**src/rtl/apb_pkg.sv**
```systemverilog
// -----------------------------------------------------------------------------
// apb_pkg
// Shared definitions for the APB requester slice: the transfer-sequencer state
// type and the default bus widths / access-phase timeout.
// No ports (package).
// -----------------------------------------------------------------------------
package apb_pkg;

  // Default APB address and data widths
  localparam int unsigned APB_ADDR_WIDTH     = 32'd32;
  localparam int unsigned APB_DATA_WIDTH     = 32'd32;
  // Default maximum number of ACCESS cycles before a transfer is aborted
  localparam int unsigned APB_TIMEOUT_CYCLES = 32'd255;

  // Transfer sequencer states
  typedef enum logic [1:0] {
    ST_IDLE   = 2'd0,
    ST_SETUP  = 2'd1,
    ST_ACCESS = 2'd2,
    ST_RESP   = 2'd3
  } apb_req_state_t;

endpackage

```
**src/rtl/apb_requester_if.sv**
```systemverilog
// -----------------------------------------------------------------------------
// apb_requester_if
// Bundles the command handshake, the response handshake, the APB requester bus
// and the busy flag of apb_requester.
//   master modport : the requester's view (drives cmd_ready, rsp_*, P* outputs,
//                    busy; samples cmd_*, rsp_ready, PRDATA/PREADY/PSLVERR)
//   slave modport  : the environment's view (command source, response sink and
//                    APB completer)
// Parameters: ADDR_WIDTH, DATA_WIDTH (must match the requester instance).
// -----------------------------------------------------------------------------
interface apb_requester_if import apb_pkg::*; #(
  parameter int unsigned ADDR_WIDTH = APB_ADDR_WIDTH,
  parameter int unsigned DATA_WIDTH = APB_DATA_WIDTH
) ();

  // Command handshake and payload
  logic                  cmd_valid;
  logic                  cmd_ready;
  logic                  cmd_write;
  logic [ADDR_WIDTH-1:0] cmd_addr;
  logic [DATA_WIDTH-1:0] cmd_wdata;

  // Response handshake and payload
  logic                  rsp_valid;
  logic                  rsp_ready;
  logic [DATA_WIDTH-1:0] rsp_rdata;
  logic                  rsp_err;
  logic                  rsp_timeout;

  // APB requester bus
  logic [ADDR_WIDTH-1:0] PADDR;
  logic                  PSEL;
  logic                  PENABLE;
  logic                  PWRITE;
  logic [DATA_WIDTH-1:0] PWDATA;
  logic [DATA_WIDTH-1:0] PRDATA;
  logic                  PREADY;
  logic                  PSLVERR;

  // Requester activity
  logic                  busy;

  modport master (
    input  cmd_valid, cmd_write, cmd_addr, cmd_wdata, rsp_ready,
    input  PRDATA, PREADY, PSLVERR,
    output cmd_ready, rsp_valid, rsp_rdata, rsp_err, rsp_timeout,
    output PADDR, PSEL, PENABLE, PWRITE, PWDATA, busy
  );

  modport slave (
    output cmd_valid, cmd_write, cmd_addr, cmd_wdata, rsp_ready,
    output PRDATA, PREADY, PSLVERR,
    input  cmd_ready, rsp_valid, rsp_rdata, rsp_err, rsp_timeout,
    input  PADDR, PSEL, PENABLE, PWRITE, PWDATA, busy
  );

endinterface

```
**src/rtl/apb_requester.sv**
```systemverilog
// -----------------------------------------------------------------------------
// apb_requester
// Turns one command at a time into an APB transfer (SETUP, ACCESS) and returns
// the result through a valid/ready response. No command queuing.
// Ports:
//   PCLK     : clock, rising edge
//   PRESETn  : asynchronous active-low reset
//   bus      : apb_requester_if.master (cmd_*, rsp_*, APB P* signals, busy)
// Parameters: ADDR_WIDTH, DATA_WIDTH, TIMEOUT_CYCLES (1..65535).
// Build option: define APB_REQUESTER_TIMEOUT_EN to abort an ACCESS phase after
// TIMEOUT_CYCLES cycles without PREADY. Undefined: ACCESS waits indefinitely,
// rsp_timeout is tied low and no counter exists.
// -----------------------------------------------------------------------------
module apb_requester import apb_pkg::*; #(
  parameter int unsigned ADDR_WIDTH     = APB_ADDR_WIDTH,
  parameter int unsigned DATA_WIDTH     = APB_DATA_WIDTH,
  parameter int unsigned TIMEOUT_CYCLES = APB_TIMEOUT_CYCLES
) (
  input  logic              PCLK,
  input  logic              PRESETn,
  apb_requester_if.master   bus
);

  // The timeout counter is 16 bits wide, so the abort point must fit in it
  if ((TIMEOUT_CYCLES < 32'd1) || (TIMEOUT_CYCLES > 32'd65535)) begin : g_bad_timeout
    $error("apb_requester: TIMEOUT_CYCLES must be within 1..65535");
  end

  apb_req_state_t        state_r, state_nxt_s;
  logic                  tmo_hit_s;

  logic [ADDR_WIDTH-1:0] paddr_r, paddr_nxt_s;
  logic [DATA_WIDTH-1:0] pwdata_r, pwdata_nxt_s;
  logic                  pwrite_r, pwrite_nxt_s;
  logic                  psel_r, psel_nxt_s;
  logic                  penable_r, penable_nxt_s;
  logic                  rsp_valid_r, rsp_valid_nxt_s;
  logic [DATA_WIDTH-1:0] rsp_rdata_r, rsp_rdata_nxt_s;
  logic                  rsp_err_r, rsp_err_nxt_s;
  logic                  cmd_ready_r, cmd_ready_nxt_s;
  logic                  busy_r, busy_nxt_s;

`ifdef APB_REQUESTER_TIMEOUT_EN
  // Count value reached on the last permitted ACCESS cycle
  localparam logic [15:0] TMO_LAST = 16'(TIMEOUT_CYCLES - 32'd1);

  logic [15:0] tmo_cnt_r;
  logic        rsp_timeout_r, rsp_timeout_nxt_s;

  // Counts consecutive ACCESS cycles; cleared whenever ACCESS is left or not yet entered
  always_ff @(posedge PCLK or negedge PRESETn) begin
    if (!PRESETn) begin
      tmo_cnt_r <= 16'd0;
    end else if ((state_r == ST_ACCESS) && (state_nxt_s == ST_ACCESS)) begin
      tmo_cnt_r <= tmo_cnt_r + 16'd1;
    end else begin
      tmo_cnt_r <= 16'd0;
    end
  end

  assign tmo_hit_s = (tmo_cnt_r == TMO_LAST);
`else
  assign tmo_hit_s = 1'b0;
`endif

  // State register
  always_ff @(posedge PCLK or negedge PRESETn) begin
    if (!PRESETn) begin
      state_r <= ST_IDLE;
    end else begin
      state_r <= state_nxt_s;
    end
  end

  // Next-state decode; PREADY outranks a timeout reached in the same cycle
  always_comb begin
    state_nxt_s = state_r;
    case (state_r)
      ST_IDLE: begin
        if (bus.cmd_valid) state_nxt_s = ST_SETUP;
        else               state_nxt_s = ST_IDLE;
      end
      ST_SETUP: begin
        state_nxt_s = ST_ACCESS;
      end
      ST_ACCESS: begin
        if (bus.PREADY)     state_nxt_s = ST_RESP;
        else if (tmo_hit_s) state_nxt_s = ST_RESP;
        else                state_nxt_s = ST_ACCESS;
      end
      ST_RESP: begin
        if (bus.rsp_ready) state_nxt_s = ST_IDLE;
        else               state_nxt_s = ST_RESP;
      end
      default: begin
        state_nxt_s = ST_IDLE;
      end
    endcase
  end

  // Output decode: flags follow the next state so the registered copies line
  // up with the state they describe; payloads load on accept / completion only
  always_comb begin
    psel_nxt_s      = (state_nxt_s == ST_SETUP) || (state_nxt_s == ST_ACCESS);
    penable_nxt_s   = (state_nxt_s == ST_ACCESS);
    rsp_valid_nxt_s = (state_nxt_s == ST_RESP);
    cmd_ready_nxt_s = (state_nxt_s == ST_IDLE);
    busy_nxt_s      = (state_nxt_s != ST_IDLE);

    paddr_nxt_s     = paddr_r;
    pwrite_nxt_s    = pwrite_r;
    pwdata_nxt_s    = pwdata_r;
    rsp_rdata_nxt_s = rsp_rdata_r;
    rsp_err_nxt_s   = rsp_err_r;
`ifdef APB_REQUESTER_TIMEOUT_EN
    rsp_timeout_nxt_s = rsp_timeout_r;
`endif

    if ((state_r == ST_IDLE) && bus.cmd_valid) begin
      paddr_nxt_s  = bus.cmd_addr;
      pwrite_nxt_s = bus.cmd_write;
      pwdata_nxt_s = bus.cmd_wdata;
    end else begin
      paddr_nxt_s  = paddr_r;
      pwrite_nxt_s = pwrite_r;
      pwdata_nxt_s = pwdata_r;
    end

    if ((state_r == ST_ACCESS) && bus.PREADY) begin
      rsp_rdata_nxt_s = pwrite_r ? {DATA_WIDTH{1'b0}} : bus.PRDATA;
      rsp_err_nxt_s   = bus.PSLVERR;
`ifdef APB_REQUESTER_TIMEOUT_EN
      rsp_timeout_nxt_s = 1'b0;
`endif
    end else if ((state_r == ST_ACCESS) && tmo_hit_s) begin
      rsp_rdata_nxt_s = {DATA_WIDTH{1'b0}};
      rsp_err_nxt_s   = 1'b1;
`ifdef APB_REQUESTER_TIMEOUT_EN
      rsp_timeout_nxt_s = 1'b1;
`endif
    end else begin
      rsp_rdata_nxt_s = rsp_rdata_r;
      rsp_err_nxt_s   = rsp_err_r;
    end
  end

  // Output registers; reset drops PSEL/PENABLE at once and abandons any transfer
  always_ff @(posedge PCLK or negedge PRESETn) begin
    if (!PRESETn) begin
      psel_r      <= 1'b0;
      penable_r   <= 1'b0;
      pwrite_r    <= 1'b0;
      paddr_r     <= {ADDR_WIDTH{1'b0}};
      pwdata_r    <= {DATA_WIDTH{1'b0}};
      rsp_valid_r <= 1'b0;
      rsp_rdata_r <= {DATA_WIDTH{1'b0}};
      rsp_err_r   <= 1'b0;
      cmd_ready_r <= 1'b1;
      busy_r      <= 1'b0;
`ifdef APB_REQUESTER_TIMEOUT_EN
      rsp_timeout_r <= 1'b0;
`endif
    end else begin
      psel_r      <= psel_nxt_s;
      penable_r   <= penable_nxt_s;
      pwrite_r    <= pwrite_nxt_s;
      paddr_r     <= paddr_nxt_s;
      pwdata_r    <= pwdata_nxt_s;
      rsp_valid_r <= rsp_valid_nxt_s;
      rsp_rdata_r <= rsp_rdata_nxt_s;
      rsp_err_r   <= rsp_err_nxt_s;
      cmd_ready_r <= cmd_ready_nxt_s;
      busy_r      <= busy_nxt_s;
`ifdef APB_REQUESTER_TIMEOUT_EN
      rsp_timeout_r <= rsp_timeout_nxt_s;
`endif
    end
  end

  assign bus.PSEL      = psel_r;
  assign bus.PENABLE   = penable_r;
  assign bus.PWRITE    = pwrite_r;
  assign bus.PADDR     = paddr_r;
  assign bus.PWDATA    = pwdata_r;
  assign bus.rsp_valid = rsp_valid_r;
  assign bus.rsp_rdata = rsp_rdata_r;
  assign bus.rsp_err   = rsp_err_r;
  assign bus.cmd_ready = cmd_ready_r;
  assign bus.busy      = busy_r;
`ifdef APB_REQUESTER_TIMEOUT_EN
  assign bus.rsp_timeout = rsp_timeout_r;
`else
  assign bus.rsp_timeout = 1'b0;
`endif

endmodule

```
**src/flat_wrapper.sv**
```systemverilog
// flat-port wrapper written by rule: the top's interface ports become plain ports
module apb_requester_flat import apb_pkg::*;
#(
  parameter int unsigned ADDR_WIDTH     = APB_ADDR_WIDTH,
  parameter int unsigned DATA_WIDTH     = APB_DATA_WIDTH,
  parameter int unsigned TIMEOUT_CYCLES = APB_TIMEOUT_CYCLES
)
  (PCLK, PRESETn, bus_cmd_valid, bus_cmd_write, bus_cmd_addr, bus_cmd_wdata, bus_rsp_ready, bus_PRDATA, bus_PREADY, bus_PSLVERR, bus_cmd_ready, bus_rsp_valid, bus_rsp_rdata, bus_rsp_err, bus_rsp_timeout, bus_PADDR, bus_PSEL, bus_PENABLE, bus_PWRITE, bus_PWDATA, bus_busy);
  apb_requester_if #(.ADDR_WIDTH(ADDR_WIDTH), .DATA_WIDTH(DATA_WIDTH)) bus_i ();
  input  logic PCLK;
  input  logic PRESETn;
  input wire logic [$bits(bus_i.cmd_valid)-1:0] bus_cmd_valid;
  input wire logic [$bits(bus_i.cmd_write)-1:0] bus_cmd_write;
  input wire logic [$bits(bus_i.cmd_addr)-1:0] bus_cmd_addr;
  input wire logic [$bits(bus_i.cmd_wdata)-1:0] bus_cmd_wdata;
  input wire logic [$bits(bus_i.rsp_ready)-1:0] bus_rsp_ready;
  input wire logic [$bits(bus_i.PRDATA)-1:0] bus_PRDATA;
  input wire logic [$bits(bus_i.PREADY)-1:0] bus_PREADY;
  input wire logic [$bits(bus_i.PSLVERR)-1:0] bus_PSLVERR;
  output wire logic [$bits(bus_i.cmd_ready)-1:0] bus_cmd_ready;
  output wire logic [$bits(bus_i.rsp_valid)-1:0] bus_rsp_valid;
  output wire logic [$bits(bus_i.rsp_rdata)-1:0] bus_rsp_rdata;
  output wire logic [$bits(bus_i.rsp_err)-1:0] bus_rsp_err;
  output wire logic [$bits(bus_i.rsp_timeout)-1:0] bus_rsp_timeout;
  output wire logic [$bits(bus_i.PADDR)-1:0] bus_PADDR;
  output wire logic [$bits(bus_i.PSEL)-1:0] bus_PSEL;
  output wire logic [$bits(bus_i.PENABLE)-1:0] bus_PENABLE;
  output wire logic [$bits(bus_i.PWRITE)-1:0] bus_PWRITE;
  output wire logic [$bits(bus_i.PWDATA)-1:0] bus_PWDATA;
  output wire logic [$bits(bus_i.busy)-1:0] bus_busy;
  assign bus_i.cmd_valid = bus_cmd_valid;
  assign bus_i.cmd_write = bus_cmd_write;
  assign bus_i.cmd_addr = bus_cmd_addr;
  assign bus_i.cmd_wdata = bus_cmd_wdata;
  assign bus_i.rsp_ready = bus_rsp_ready;
  assign bus_i.PRDATA = bus_PRDATA;
  assign bus_i.PREADY = bus_PREADY;
  assign bus_i.PSLVERR = bus_PSLVERR;
  assign bus_cmd_ready = bus_i.cmd_ready;
  assign bus_rsp_valid = bus_i.rsp_valid;
  assign bus_rsp_rdata = bus_i.rsp_rdata;
  assign bus_rsp_err = bus_i.rsp_err;
  assign bus_rsp_timeout = bus_i.rsp_timeout;
  assign bus_PADDR = bus_i.PADDR;
  assign bus_PSEL = bus_i.PSEL;
  assign bus_PENABLE = bus_i.PENABLE;
  assign bus_PWRITE = bus_i.PWRITE;
  assign bus_PWDATA = bus_i.PWDATA;
  assign bus_busy = bus_i.busy;
  apb_requester #(.ADDR_WIDTH(ADDR_WIDTH), .DATA_WIDTH(DATA_WIDTH), .TIMEOUT_CYCLES(TIMEOUT_CYCLES)) u_core (.PCLK(PCLK), .PRESETn(PRESETn), .bus(bus_i));
endmodule
```
**config.mk**
```make
export PLATFORM = asap7
export DESIGN_NAME = apb_requester_flat
export DESIGN_NICKNAME = d
export VERILOG_FILES = /design/src/rtl/apb_pkg.sv /design/src/rtl/apb_requester_if.sv /design/src/rtl/apb_requester.sv /design/src/flat_wrapper.sv
export SDC_FILE = /design/constraint.sdc
export NUM_CORES = 1
export LEC_CHECK = 0
export ABC_AREA = 1
export BUFFER_PORTS_ARGS = -buffer_cell BUFx4_ASAP7_75t_R
export CAP_MARGIN = 20
export CORE_UTILIZATION = 51
export CORNER = BC
export DETAILED_ROUTE_END_ITERATION = 6
export GPL_ROUTABILITY_DRIVEN = 0
export PLACE_DENSITY = 0.93
export SYNTH_ARGS = -nofsm -noshare
export SYNTH_HDL_FRONTEND = slang
export SYNTH_SLANG_ARGS = --single-unit
```
**constraint.sdc**
```tcl
# times in ps, capacitances in fF
create_clock -name PCLK -period 210 [get_ports PCLK]
set_clock_uncertainty 10 [all_clocks]
set_input_delay 0 -clock PCLK [delete_from_list [all_inputs] [get_ports PCLK]]
set_output_delay 0 -clock PCLK [all_outputs]
set_load 1 [all_outputs]
```
Word level (Yosys, flattened, before mapping)
Cells that the tools add are included.
{"block": "word_totals", "ff_bits": 105, "output_inout_bits": 104, "input_bits": 103}
{"block": "op_classes", "n_mux": 7, "n_reduce_logical": 6, "n_eq_ne": 6}
{"cell": "$mux 32", "count": 2}
{"cell": "$eq 2x2->1 const B", "count": 4}
{"cell": "$pmux 2 s4", "count": 1}
{"cell": "$eq 2x1->1 const B", "count": 2}
{"cell": "$logic_not 2->1", "count": 2}
{"cell": "$mux 1", "count": 3}
{"cell": "$logic_and 1x1->1", "count": 2}
{"cell": "$mux 2", "count": 1}
{"cell": "$reduce_bool 2->1", "count": 1}
{"cell": "$logic_or 1x1->1", "count": 1}

Depth between registers and ports, before layout
Gate-level depths: netlist (run 1).
{"block": "depth", "ltp_word": 4, "ltp_mapped": 7, "depth_no_buf": 5}

Least setup slack after synthesis (run 1)
Ideal clock, no wire load.
{"block": "synth_timing", "kind": "reg2reg", "start": "reg u_core.state_r[0]", "end": "reg u_core.rsp_rdata_r[10], in the netlist u_core.bus.rsp_rdata[10]", "setup_time_ps": 15.0, "slack_ps": 28.5, "path_stages_with_launch": 8, "arrival_time_ps": 156.4, "cell_sequence": "DFFASRHQNx1 NAND2x1 INVx1 NAND2x1 BUFx6f BUFx12f NAND2x1 OAI21x1"}
{"block": "synth_via", "elab_chain_len": 2}
{"element": "start, declared", "line_no": "apb_requester.sv:29", "rtl": "apb_req_state_t state_r, state_nxt_s;"}
{"element": "start signal, assigned", "line_no": "apb_requester.sv:71", "rtl": "state_r <= state_nxt_s;"}
{"element": "$eq 2x2->1", "line_no": "apb_requester.sv:129", "rtl": "if ((state_r == ST_ACCESS) && bus.PREADY) begin"}
{"element": "$logic_and 1x1->1", "line_no": "apb_requester.sv:129"}
{"element": "end signal, assigned", "line_no": "apb_requester.sv:156", "rtl": "rsp_rdata_r <= {DATA_WIDTH{1'b0}};"}
{"element": "end signal, assigned", "line_no": "apb_requester.sv:170", "rtl": "rsp_rdata_r <= rsp_rdata_nxt_s;"}
{"element": "end, declared", "line_no": "apb_requester.sv:38", "rtl": "logic [DATA_WIDTH-1:0] rsp_rdata_r, rsp_rdata_nxt_s;"}
No other way between the ends.
A chain may end at the register's enable or synchronous reset.

Worst setup path in the final report (run 1)
{"block": "layout_timing", "start": "reg u_core.state_r[0]", "end": "reg u_core.pwdata_r[19], in the netlist u_core.bus.PWDATA[19]"}
{"block": "layout_via", "elab_chain_len": 2}
{"element": "$logic_not 2->1", "line_no": "apb_requester.sv:119", "rtl": "if ((state_r == ST_IDLE) && bus.cmd_valid) begin"}
{"element": "$logic_and 1x1->1", "line_no": "apb_requester.sv:119"}
{"element": "end signal, assigned", "line_no": "apb_requester.sv:154", "rtl": "pwdata_r <= {DATA_WIDTH{1'b0}};"}
{"element": "end signal, assigned", "line_no": "apb_requester.sv:168", "rtl": "pwdata_r <= pwdata_nxt_s;"}
{"element": "end, declared", "line_no": "apb_requester.sv:33", "rtl": "logic [DATA_WIDTH-1:0] pwdata_r, pwdata_nxt_s;"}
No other way between the ends.

==> metrics, run 1 <==
status finished, violations left; violated checks negative hold slack; Post-Route WL 2910 um; Num CTS Buffers 9; Vias per Instance 6.19; M3 wire length 1540 um; asr flop ratio synth 1.00; gr usage total 0.130; IO buf count 205; Initial Utilization 0.524; Worst slew margin 0.529; Yosys top cell area share 0.550; Post-synth top cells NAND2x1 (136), INVx1 (111), DFFASRHQNx1 (105), OAI21x1 (101), BUFx3 (11); Setup CP Type reg -> reg; die area 193 um2; first-pass GRT wire length 3180 um; post-synthesis cell type count 17; ant diodes 0; H-tree Lvls 3; post-DP HPWL 1260 um; CP Max Fanout 13; DRT Pass-1 Iters 5; Crit. Startpoint u_core.state_r[0]$_DFF_PN0_; Core Util, Final 0.948; Tcrit/Tclk final 0.995; worst hold slack -18.5 ps; most common cell in the netlist NAND2x1; CTS sink count 105; flop-to-flop setup slack 1 ps; nets 1,308; final-report hold violation count 5; number of cells on the critical path 8; Yosys top cell by area DFFASRHQNx1; Resized Gates After CTS 0; Slowest-stage cell, CP DFFASRHQNx1; PnR worst setup slack 1.15 ps; Core Footprint 138 um2; Final min period 209 ps; Worst-Margin Slew 151 ps; largest cells by area after synthesis DFFASRHQNx1 (55%), NAND2x1 (16%), OAI21x1 (16%), INVx1 (6.7%), BUFx3 (1.3%); critical-path cell list BUFx3 -> NAND2x2 -> NOR2x2 -> BUFx3 -> NAND2x1 -> BUFx2 -> OAI21x1 -> BUFx2; CTS tree done; CP required 249 ps; M4 Wirelength 458 um; Worst R2R End u_core.bus.PWDATA[19]$_DFFE_PN0P_; CP endpoint u_core.bus.PWDATA[19]$_DFFE_PN0P_; Post-synth top flop DFFASRHQNx1; Area Overhead vs Synth 80.9%; Worst-path clk slew 24 ps; final setup fails 0; Max Cap Viol 0; Post-DRT Antenna Nets 0; FILL cells 310; final std cells w/o fill 1,296; sequential fraction of the synthesis area 0.550; CP max stage delay 48 ps; Final Max Tran Viols 0; io pins 207; Area after DPL 99.4 um2; R2R depth 8; DR vias 8,027; maximum vdd drop 17.0 mV; Crit. End Element flop; CP Launch Type flop; Arr. time, crit path 247 ps; pre-CTS WS 21.6 ps; fraction of layout cells with a size suffix above 1 0.534; FP Rows 43; die height 13.9 um; Synth Cell Area 72.3 um2; Buf/Inv on CP 4; clock root buffer BUFx4; FF+latch count, synth 105; reg2reg start u_core.state_r[0]$_DFF_PN0_; wl on M2 737 um; global route overflow 0; Avg Synthesized Cell Area 0.148 um2; drt drc 0; DR iter-0 viols 120; placed cells 875; P per Cell Area 35,900 mW/mm2; delay-heaviest family, CP buffers and inverters; worst min path class in -> reg; Leak 68.1 nW; max frequency 4790 MHz; Die X 13.9 um; clock latency on the worst-skew pair 51 ps; Finished Cell Area 131 um2; vias in the first global route 6,380; Yosys Warn Count 1; Routed wire per std cell 2.25 um; pin count of the biggest net entering global routing 44; CTS Buffer Depth 2; Cells after Synth 490
-- cells by family (layout without fill, tap and decap cells) --
group / count (synthesis) / after routing / share of synthesized area
flip-flops: 105 / 105 / 0.550
AO/OA/AOI/OAI: 103 / 103 / 0.166
other: 2 / 106 / 0.00121
AND/OR/NAND/NOR: 142 / 142 / 0.176
buffers and inverters: 138 / 754 / 0.106
-- final cells by class --
type / count / area [um2] / area share
Clock buffer: 12 / 1.46 / 0.0111
Clock inverter: 4 / 0.292 / 0.00223
Inverter: 111 / 4.86 / 0.0371
Multi-Input combinational cell: 245 / 24.8 / 0.190
Sequential cell: 105 / 39.8 / 0.304
Tap cell: 86 / 2.51 / 0.0192
Tie cell: 106 / 4.64 / 0.0354
Timing Repair Buffer: 627 / 52.4 / 0.401
-- layout by cell type, fill, tap and decap left out --
cell type / count
BUFx2: 397
TIELOx1: 1
NAND3x1: 1
BUFx3: 20
NAND2x1: 135
INVx3: 4
BUFx6f: 6
AOI21x1: 2
DFFASRHQNx1: 105
NOR3x1: 2
NOR2x1: 1
OAI21x1: 101
TIEHIx1: 105
BUFx4: 214
NOR2x2: 1
NAND2x2: 2
BUFx12: 2
INVx1: 111
-- flip-flops by register name, indices dropped and copies added, names as in the netlist --
name                  cells
u_core.bus.rsp_rdata     32
u_core.bus.PADDR         32
u_core.bus.PWDATA        32
u_core.bus.PENABLE        1
u_core.bus.cmd_ready      1
u_core.bus.PWRITE         1
u_core.bus.PSEL           1
u_core.bus.rsp_valid      1
u_core.bus.busy           1
u_core.bus.rsp_err        1
u_core.state_r            2
-- worst min-delay path by stage --
stage	slack, ps	depth (start not counted)	from	endpoint
floorplan	-36	0	PRESETn	u_core.bus.cmd_ready$_DFF_PN1_
global placement	7	1	PRESETn	u_core.bus.rsp_rdata[29]$_DFFE_PN0P_
detailed placement	7	1	PRESETn	u_core.bus.rsp_rdata[21]$_DFFE_PN0P_
CTS	-44	3	bus_PRDATA[30]	u_core.bus.rsp_rdata[30]$_DFFE_PN0P_
global route	-20	5	bus_cmd_wdata[3]	u_core.bus.PWDATA[3]$_DFFE_PN0P_
finish	-19	5	bus_cmd_wdata[3]	u_core.bus.PWDATA[3]$_DFFE_PN0P_
-- worst register-to-register path, stage delays in order, from the launching register on --
cell         delay (ps)
DFFASRHQNx1          48
BUFx3                21
NAND2x2              12
NOR2x2               25
BUFx3                35
NAND2x1              16
BUFx2                17
OAI21x1               8
BUFx2                16
-- report_power, final --
group	internal, mW	total (mW)	switching (mW)
registers	1.27	1.56	0.286
logic	1.44	2.70	1.25
clock network	0.184	0.449	0.265
-- metal layers --
metal | up-vias | track usage | share of wire
M4 | 153 | 0.0650 | 0.16
M6 | 0 | 0 | 0
M5 | 2 | 0.0503 | 0.061
M1 | 2763 | - | -
M3 | 978 | 0.276 | 0.53
M2 | 4131 | 0.249 | 0.25
M7 | - | 0 | 0
-- stage by stage --
| step | TNS [ps] | power [mW] |
|---|---|---|
| 2_1_floorplan | 0 | 2.67 |
| 3_3_place_gp | 0 | 3.47 |
| 3_5_place_dp | 0 | 3.51 |
| 4_1_cts | 0 | 4.22 |
| 5_1_grt | -4.99 | 4.80 |
| 6_report | 0 | 4.70 |
-- repair_timing --
action	in CTS	in global routing
setup buffers	0	9
endpoints found under the hold margin	188	65
endpoints found under the setup margin	0	32
hold buffers	179	217
Power figures use the tool's default switching activity.
==> inputs of run 2 (changes only) <==
CORE_UTILIZATION = 46   (was 51)
PLACE_DENSITY = 0.89   (was 0.93)
clock period = 189 ps   (was 210 ps; I/O delays follow)
==> run 2 against run 1 <==
The flow finishes with violations (negative hold slack, negative setup slack); clock power about the same; register-to-register slack got worse by 27 ps; fmax decreased by 2.7%; first-iteration DRC count increased by 48%; combinational power decreased by 3%; sequential share of layout area decreased by 0.26 points; via count decreased by 8.7%; worst hold slack improved by 0.57 ps; final cell count about the same; global-route usage decreased by 2.6 points; die area increased by 9.3%; critical path type unchanged; critical endpoint is now u_core.bus.PWDATA[23]$_DFFE_PN0P_.
==> metrics, run 2 (same netlist as run 1, synthesis figures left out) <==
PnR worst setup slack -25.7 ps (-26.9 ps); Post-Route WL 2400 um (-18%); P per Cell Area 36,100 mW/mm2 (+0.46%); Final min period 215 ps (+5.88 ps); nets 1,303 (-0.38%); ant diodes 0 (unchanged); Final Max Tran Viols 0 (unchanged); CTS Buffer Depth 2 (unchanged); internal power 2.95 mW (+1.9%); final setup fails 19 (+19); RSZ-0062 raised after global routing true; CP Max Fanout 47 (+34); Die X 14.5 um (+4.5%); Leak 68.0 nW (-0.18%); max frequency 4660 MHz (-2.7%); global route overflow 0 (unchanged); worst hold slack -18.0 ps (+0.565 ps); Routed wire per std cell 1.85 um (-18%); commonest cells after routing, fill and taps aside BUFx2 (401), BUFx4 (214), NAND2x1 (124), INVx1 (110); Tcrit/Tclk final 1.14 (+0.142); CP required 223 ps (-25 ps); maximum vdd drop 8.93 mV (-47%); H-tree Lvls 3 (unchanged); Worst-Margin Slew 130 ps (-20.6 ps); Hold Path Sink u_core.bus.PADDR[30]$_DFFE_PN0P_; Setup CP Type reg -> reg; DRT Pass-1 Iters 4 (-1); post-DP HPWL 1170 um (-7.3%); FILL cells 474 (+53%); DR vias 7,332 (-8.7%); flop-to-flop setup slack -26 ps (-27 ps); fraction of layout cells with a size suffix above 1 0.542 (+0.00802); Clk pwr share 0.095 (about the same); CTS sink count 105 (unchanged); FP Rows 46 (+7.0%); Worst slew margin 0.593 (+0.0643); Switching Fraction 0.380 (-0.00383); Finished Cell Area 132 um2 (+0.85%); hold_sp bus_cmd_addr[30]; R2R depth 5 (-3); pre-CTS WS 10.9 ps (-10.7 ps); violated checks negative hold slack, negative setup slack; reg2reg start u_core.state_r[1]$_DFF_PN0_; Worst-path clk slew 23 ps (about the same); io pins 207 (unchanged); gr usage total 0.104 (-0.0257); CP Launch Type flop; Fin Setup TNS -297 ps (-297 ps); CTS tree done; Flop pwr share 0.356 (+0.025); final std cells w/o fill 1,297 (+0.077%); first-pass GRT wire length 2850 um (-11%); status finished, violations left; Worst R2R End u_core.bus.PWDATA[23]$_DFFE_PN0P_; register area 39.8 um2 (unchanged); clock root buffer BUFx4; clock latency on the worst-skew pair 49 ps (about the same); Comb pwr share 0.549 (-0.025); Core Footprint 155 um2 (+12%); final-report hold violation count 5 (unchanged); die height 14.5 um (+4.5%); Area Overhead vs Synth 82.4%; Post-DRT Antenna Nets 0 (unchanged); pin count of the biggest net entering global routing 50 (+14%); Num CTS Buffers 9 (unchanged); sw power 1.81 mW (+0.30%); IO buf count 205 (unchanged); Arr. time, crit path 249 ps (+2 ps); die area 211 um2 (+9.3%); Crit. End Element flop; Max Cap Viol 0 (unchanged); DR iter-0 viols 177 (+48%); placed cells 879 (+0.46%); worst min path class in -> reg; Vias per Instance 5.65 (-8.7%); Area after DPL 100 um2 (+0.70%); Initial Utilization 0.467 (-0.0575); WHS Path Cells 5 (unchanged); drt drc 0 (unchanged); vias in the first global route 5,982 (-6.2%); area occupied by multi-input gates 25.5 um2 (+2.6%); most common cell after layout, fill and taps aside BUFx2
run 2: what timing repair did:
action,in CTS,in global routing
hold buffers,181,218
setup buffers,1,2
hold endpoints to repair,210,104
gates resized for setup,0,15
endpoints found under the setup margin,1,20
pin swaps,0,1
run 2: per-layer routing:
metal	track usage	share of wire	wire length, um
M2	0.204	0.28	669
M3	0.214	0.54	1300
M4	0.0535	0.13	300
M5	0.0411	0.053	126
M6	0	0	0
M7	0	0.0013	3
run 2: worst max-delay path, cell delays in order (launching register included):
cell	delay, ps
DFFASRHQNx1	59
NAND2x2	20
NOR2x2	18
BUFx24	26
NAND2x1	29
OAI21x1	12
run 2: power groups by stage:
stage	Combinational [mW]	Sequential [mW]	Clock, mW
after floorplan	1.30	1.67	0
after global placement	2.18	1.71	0
after detailed placement	2.21	1.71	0
after CTS	2.37	1.68	0.452
after global routing	2.71	1.72	0.479
final	2.61	1.70	0.452
run 2: how the worst max path moves through the flow:
| stage | start | to | cells after the start |
|---|---|---|---|
| finish | u_core.state_r[1]$_DFF_PN0_ | u_core.bus.PWDATA[23]$_DFFE_PN0P_ | 5 |
| global route | u_core.state_r[1]$_DFF_PN0_ | u_core.bus.PADDR[6]$_DFFE_PN0P_ | 5 |
| CTS | u_core.state_r[0]$_DFF_PN0_ | u_core.bus.rsp_rdata[1]$_DFFE_PN0P_ | 7 |
| detailed placement | u_core.state_r[1]$_DFF_PN0_ | u_core.bus.busy$_DFF_PN0_ | 5 |
| global placement | u_core.state_r[0]$_DFF_PN0_ | u_core.bus.rsp_rdata[16]$_DFFE_PN0P_ | 6 |
| floorplan | u_core.state_r[0]$_DFF_PN0_ | u_core.bus.rsp_rdata[10]$_DFFE_PN0P_ | 7 |
run 2: stage by stage:
stage | hold WS [ps] | power [mW] | utilization
finish | -18.0 | 4.76 | 0.851
global route | -20.9 | 4.91 | 0.851
CTS | -44.2 | 4.50 | 0.742
detailed placement | 2.77 | 3.92 | 0.646
global placement | 2.62 | 3.89 | 0.646
floorplan | -35.8 | 2.97 | -
run 2: area by class of cell:
type,count,area share
multi-input cells,245,0.193
clock buffers,12,0.00940
inverters,111,0.0369
clock inverters,4,0.00254
tie cells,106,0.0351
well taps,92,0.0203
flip-flops and latches,105,0.302
repair buffers,622,0.401
==> inputs of run 3 (changes only) <==
CORE_ASPECT_RATIO = 1.1   (was default)
HOLD_SLACK_MARGIN = 12.0   (was default)
==> run 3 against run 2 <==
Clock-buffer cell count rose by 3; routed wire length rose by 7.5%; critical endpoint is now u_core.bus.PADDR[12]$_DFFE_PN0P_; total power rose by 2.7%; first-iteration DRC count fell by 28%; the run ends with negative hold slack unresolved; sequential cell count did not move.
==> metrics, run 3 (same netlist as run 1, synthesis figures left out) <==
status finished, violations left; violated checks negative hold slack; drt drc 0 (unchanged); Area Overhead vs Synth 83.5%; Switching Fraction 0.376 (-0.00437); Clk pwr share 0.103 (+0.008); CP required 223 ps (about the same); Initial Utilization 0.470 (+0.00292); grt M3 use 0.223 (+0.00890); Flop pwr share 0.348 (-0.008); P per Cell Area 36,900 mW/mm2 (+2.1%); final-report hold violation count 36 (+31); die area 211 um2 (about the same); Tcrit/Tclk final 0.986 (-0.150); Num CTS Buffers 9 (unchanged); FP Rows 48 (+4.3%); Worst-Margin Slew 194 ps (+63.8 ps); Post-Route WL 2580 um (+7.5%); Comb pwr share 0.548 (about the same); Setup CP Type reg -> reg; internal power 3.05 mW (+3.5%); Worst-path clk slew 23 ps (about the same); most common cell after layout, fill and taps aside BUFx2; clock root buffer BUFx4; CTS sink count 105 (unchanged); first-pass GRT wire length 2910 um (+2.2%); CTS Buffer Depth 2 (unchanged); Max Cap Viol 0 (unchanged); Die X 14.0 um (-4.0%); Worst slew margin 0.394 (-0.199); Routed wire per std cell 1.96 um (+5.8%); M4 Track Usage GR 0.0507 (-0.00282); pin count of the biggest net entering global routing 54 (+8.0%); pre-CTS WS 13.7 ps (+2.77 ps); Crit. End Element flop; worst hold slack -18.5 ps (-0.502 ps); gr usage total 0.108 (+0.00401); Core Footprint 154 um2 (-0.62%); DR vias 7,640 (+4.2%); final setup fails 0 (-19); PnR worst setup slack 2.66 ps (+28.4 ps); sw power 1.84 mW (+1.5%); CP Launch Type flop; max frequency 5370 MHz (+15%); Leak 68.7 nW (+1.1%); DR iter-0 viols 128 (-28%); H-tree Lvls 3 (unchanged); Arr. time, crit path 220 ps (-29 ps); ant diodes 0 (unchanged); total power 4.89 mW (+2.7%); CP Max Fanout 23 (-51%); Final min period 186 ps (-28.4 ps); maximum vdd drop 9.68 mV (+8.4%); post-DP HPWL 1210 um (+3.6%); DRT Pass-1 Iters 4 (unchanged); Final Max Tran Viols 0 (unchanged); fraction of layout cells with a size suffix above 1 0.539 (-0.00263); vias in the first global route 5,943 (-0.65%); Most Crowded Layer GR M3; commonest cells after routing, fill and taps aside BUFx2 (406), BUFx4 (214), NAND2x1 (135), INVx1 (110); CTS tree done; nets 1,320 (+1.3%); worst min path class in -> reg; die height 15.1 um (+4.2%); clock latency on the worst-skew pair 49 ps (about the same); Vias per Instance 5.80 (+2.5%); Post-DRT Antenna Nets 0 (unchanged); global route overflow 0 (unchanged); IO buf count 205 (unchanged); M2 usage 0.219 (+0.0154); io pins 207 (unchanged); Core Util, Final 0.862 (+0.0103)
-- run 3: worst paths after layout --
kind                                                   start                                end  slack, ps  cells after the start
min                                         bus_cmd_addr[31]   u_core.bus.PADDR[31]$_DFFE_PN0P_        -18                      5
max reg2reg                      u_core.state_r[0]$_DFF_PN0_   u_core.bus.PADDR[12]$_DFFE_PN0P_          3                      5
min in group asynchronous                            PRESETn   u_core.bus.PADDR[10]$_DFFE_PN0P_         16                      7
max in group asynchronous                            PRESETn   u_core.bus.PWDATA[9]$_DFFE_PN0P_         52                      7
max                              u_core.state_r[0]$_DFF_PN0_   u_core.bus.PADDR[12]$_DFFE_PN0P_          3                      5
min reg2reg                u_core.bus.PWDATA[31]$_DFFE_PN0P_  u_core.bus.PWDATA[31]$_DFFE_PN0P_         28                      1
-- run 3: repair_timing --
| item | CTS | global route |
|---|---|---|
| hold endpoints to repair | 210 | 105 |
| gates resized for setup | 0 | 1 |
| hold buffers | 183 | 220 |
| setup buffers | 0 | 12 |
| endpoints found under the setup margin | 0 | 8 |
-- run 3: power groups by stage --
stage	Clock, mW	Combinational, mW	Sequential [mW]
finish	0.505	2.68	1.70
global route	0.529	2.78	1.72
floorplan	0	1.30	1.67
detailed placement	0	2.22	1.70
global placement	0	2.20	1.69
CTS	0.504	2.40	1.67
-- run 3: worst max-delay path: stages (launching register included) --
cell	delay [ps]
DFFASRHQNx1	56
NAND2x2	18
NOR2x2	17
BUFx3	34
NAND2x1	23
OAI21x1	11
-- run 3: stage by stage --
| stage | cell area [um2] | std cells | setup TNS (ps) |
|---|---|---|---|
| 6_report | 133 | 1318 | 0 |
| 5_1_grt | 133 | 1318 | -2.26 |
| 4_1_cts | 115 | 1086 | 0 |
| 3_5_place_dp | 100 | 887 | 0 |
| 3_3_place_gp | 100 | 887 | 0 |
| 2_1_floorplan | 76.9 | 594 | 0 |
-- run 3: routing by layer --
layer,part of all wire,wire (um)
M2,0.28,720
M3,0.53,1380
M4,0.14,369
M5,0.043,112
M6,0,0
M7,0,0
-- run 3: layout make-up --
type / instances / area [um2]
Multi-Input combinational cell: 245 / 24.8
Fill cell: 463 / 21.3
Sequential cell: 105 / 39.8
Tap cell: 96 / 2.80
Clock buffer: 15 / 1.78
Timing Repair Buffer: 639 / 53.9
Inverter: 111 / 4.87
Clock inverter: 1 / 0.0729
Tie cell: 106 / 4.64
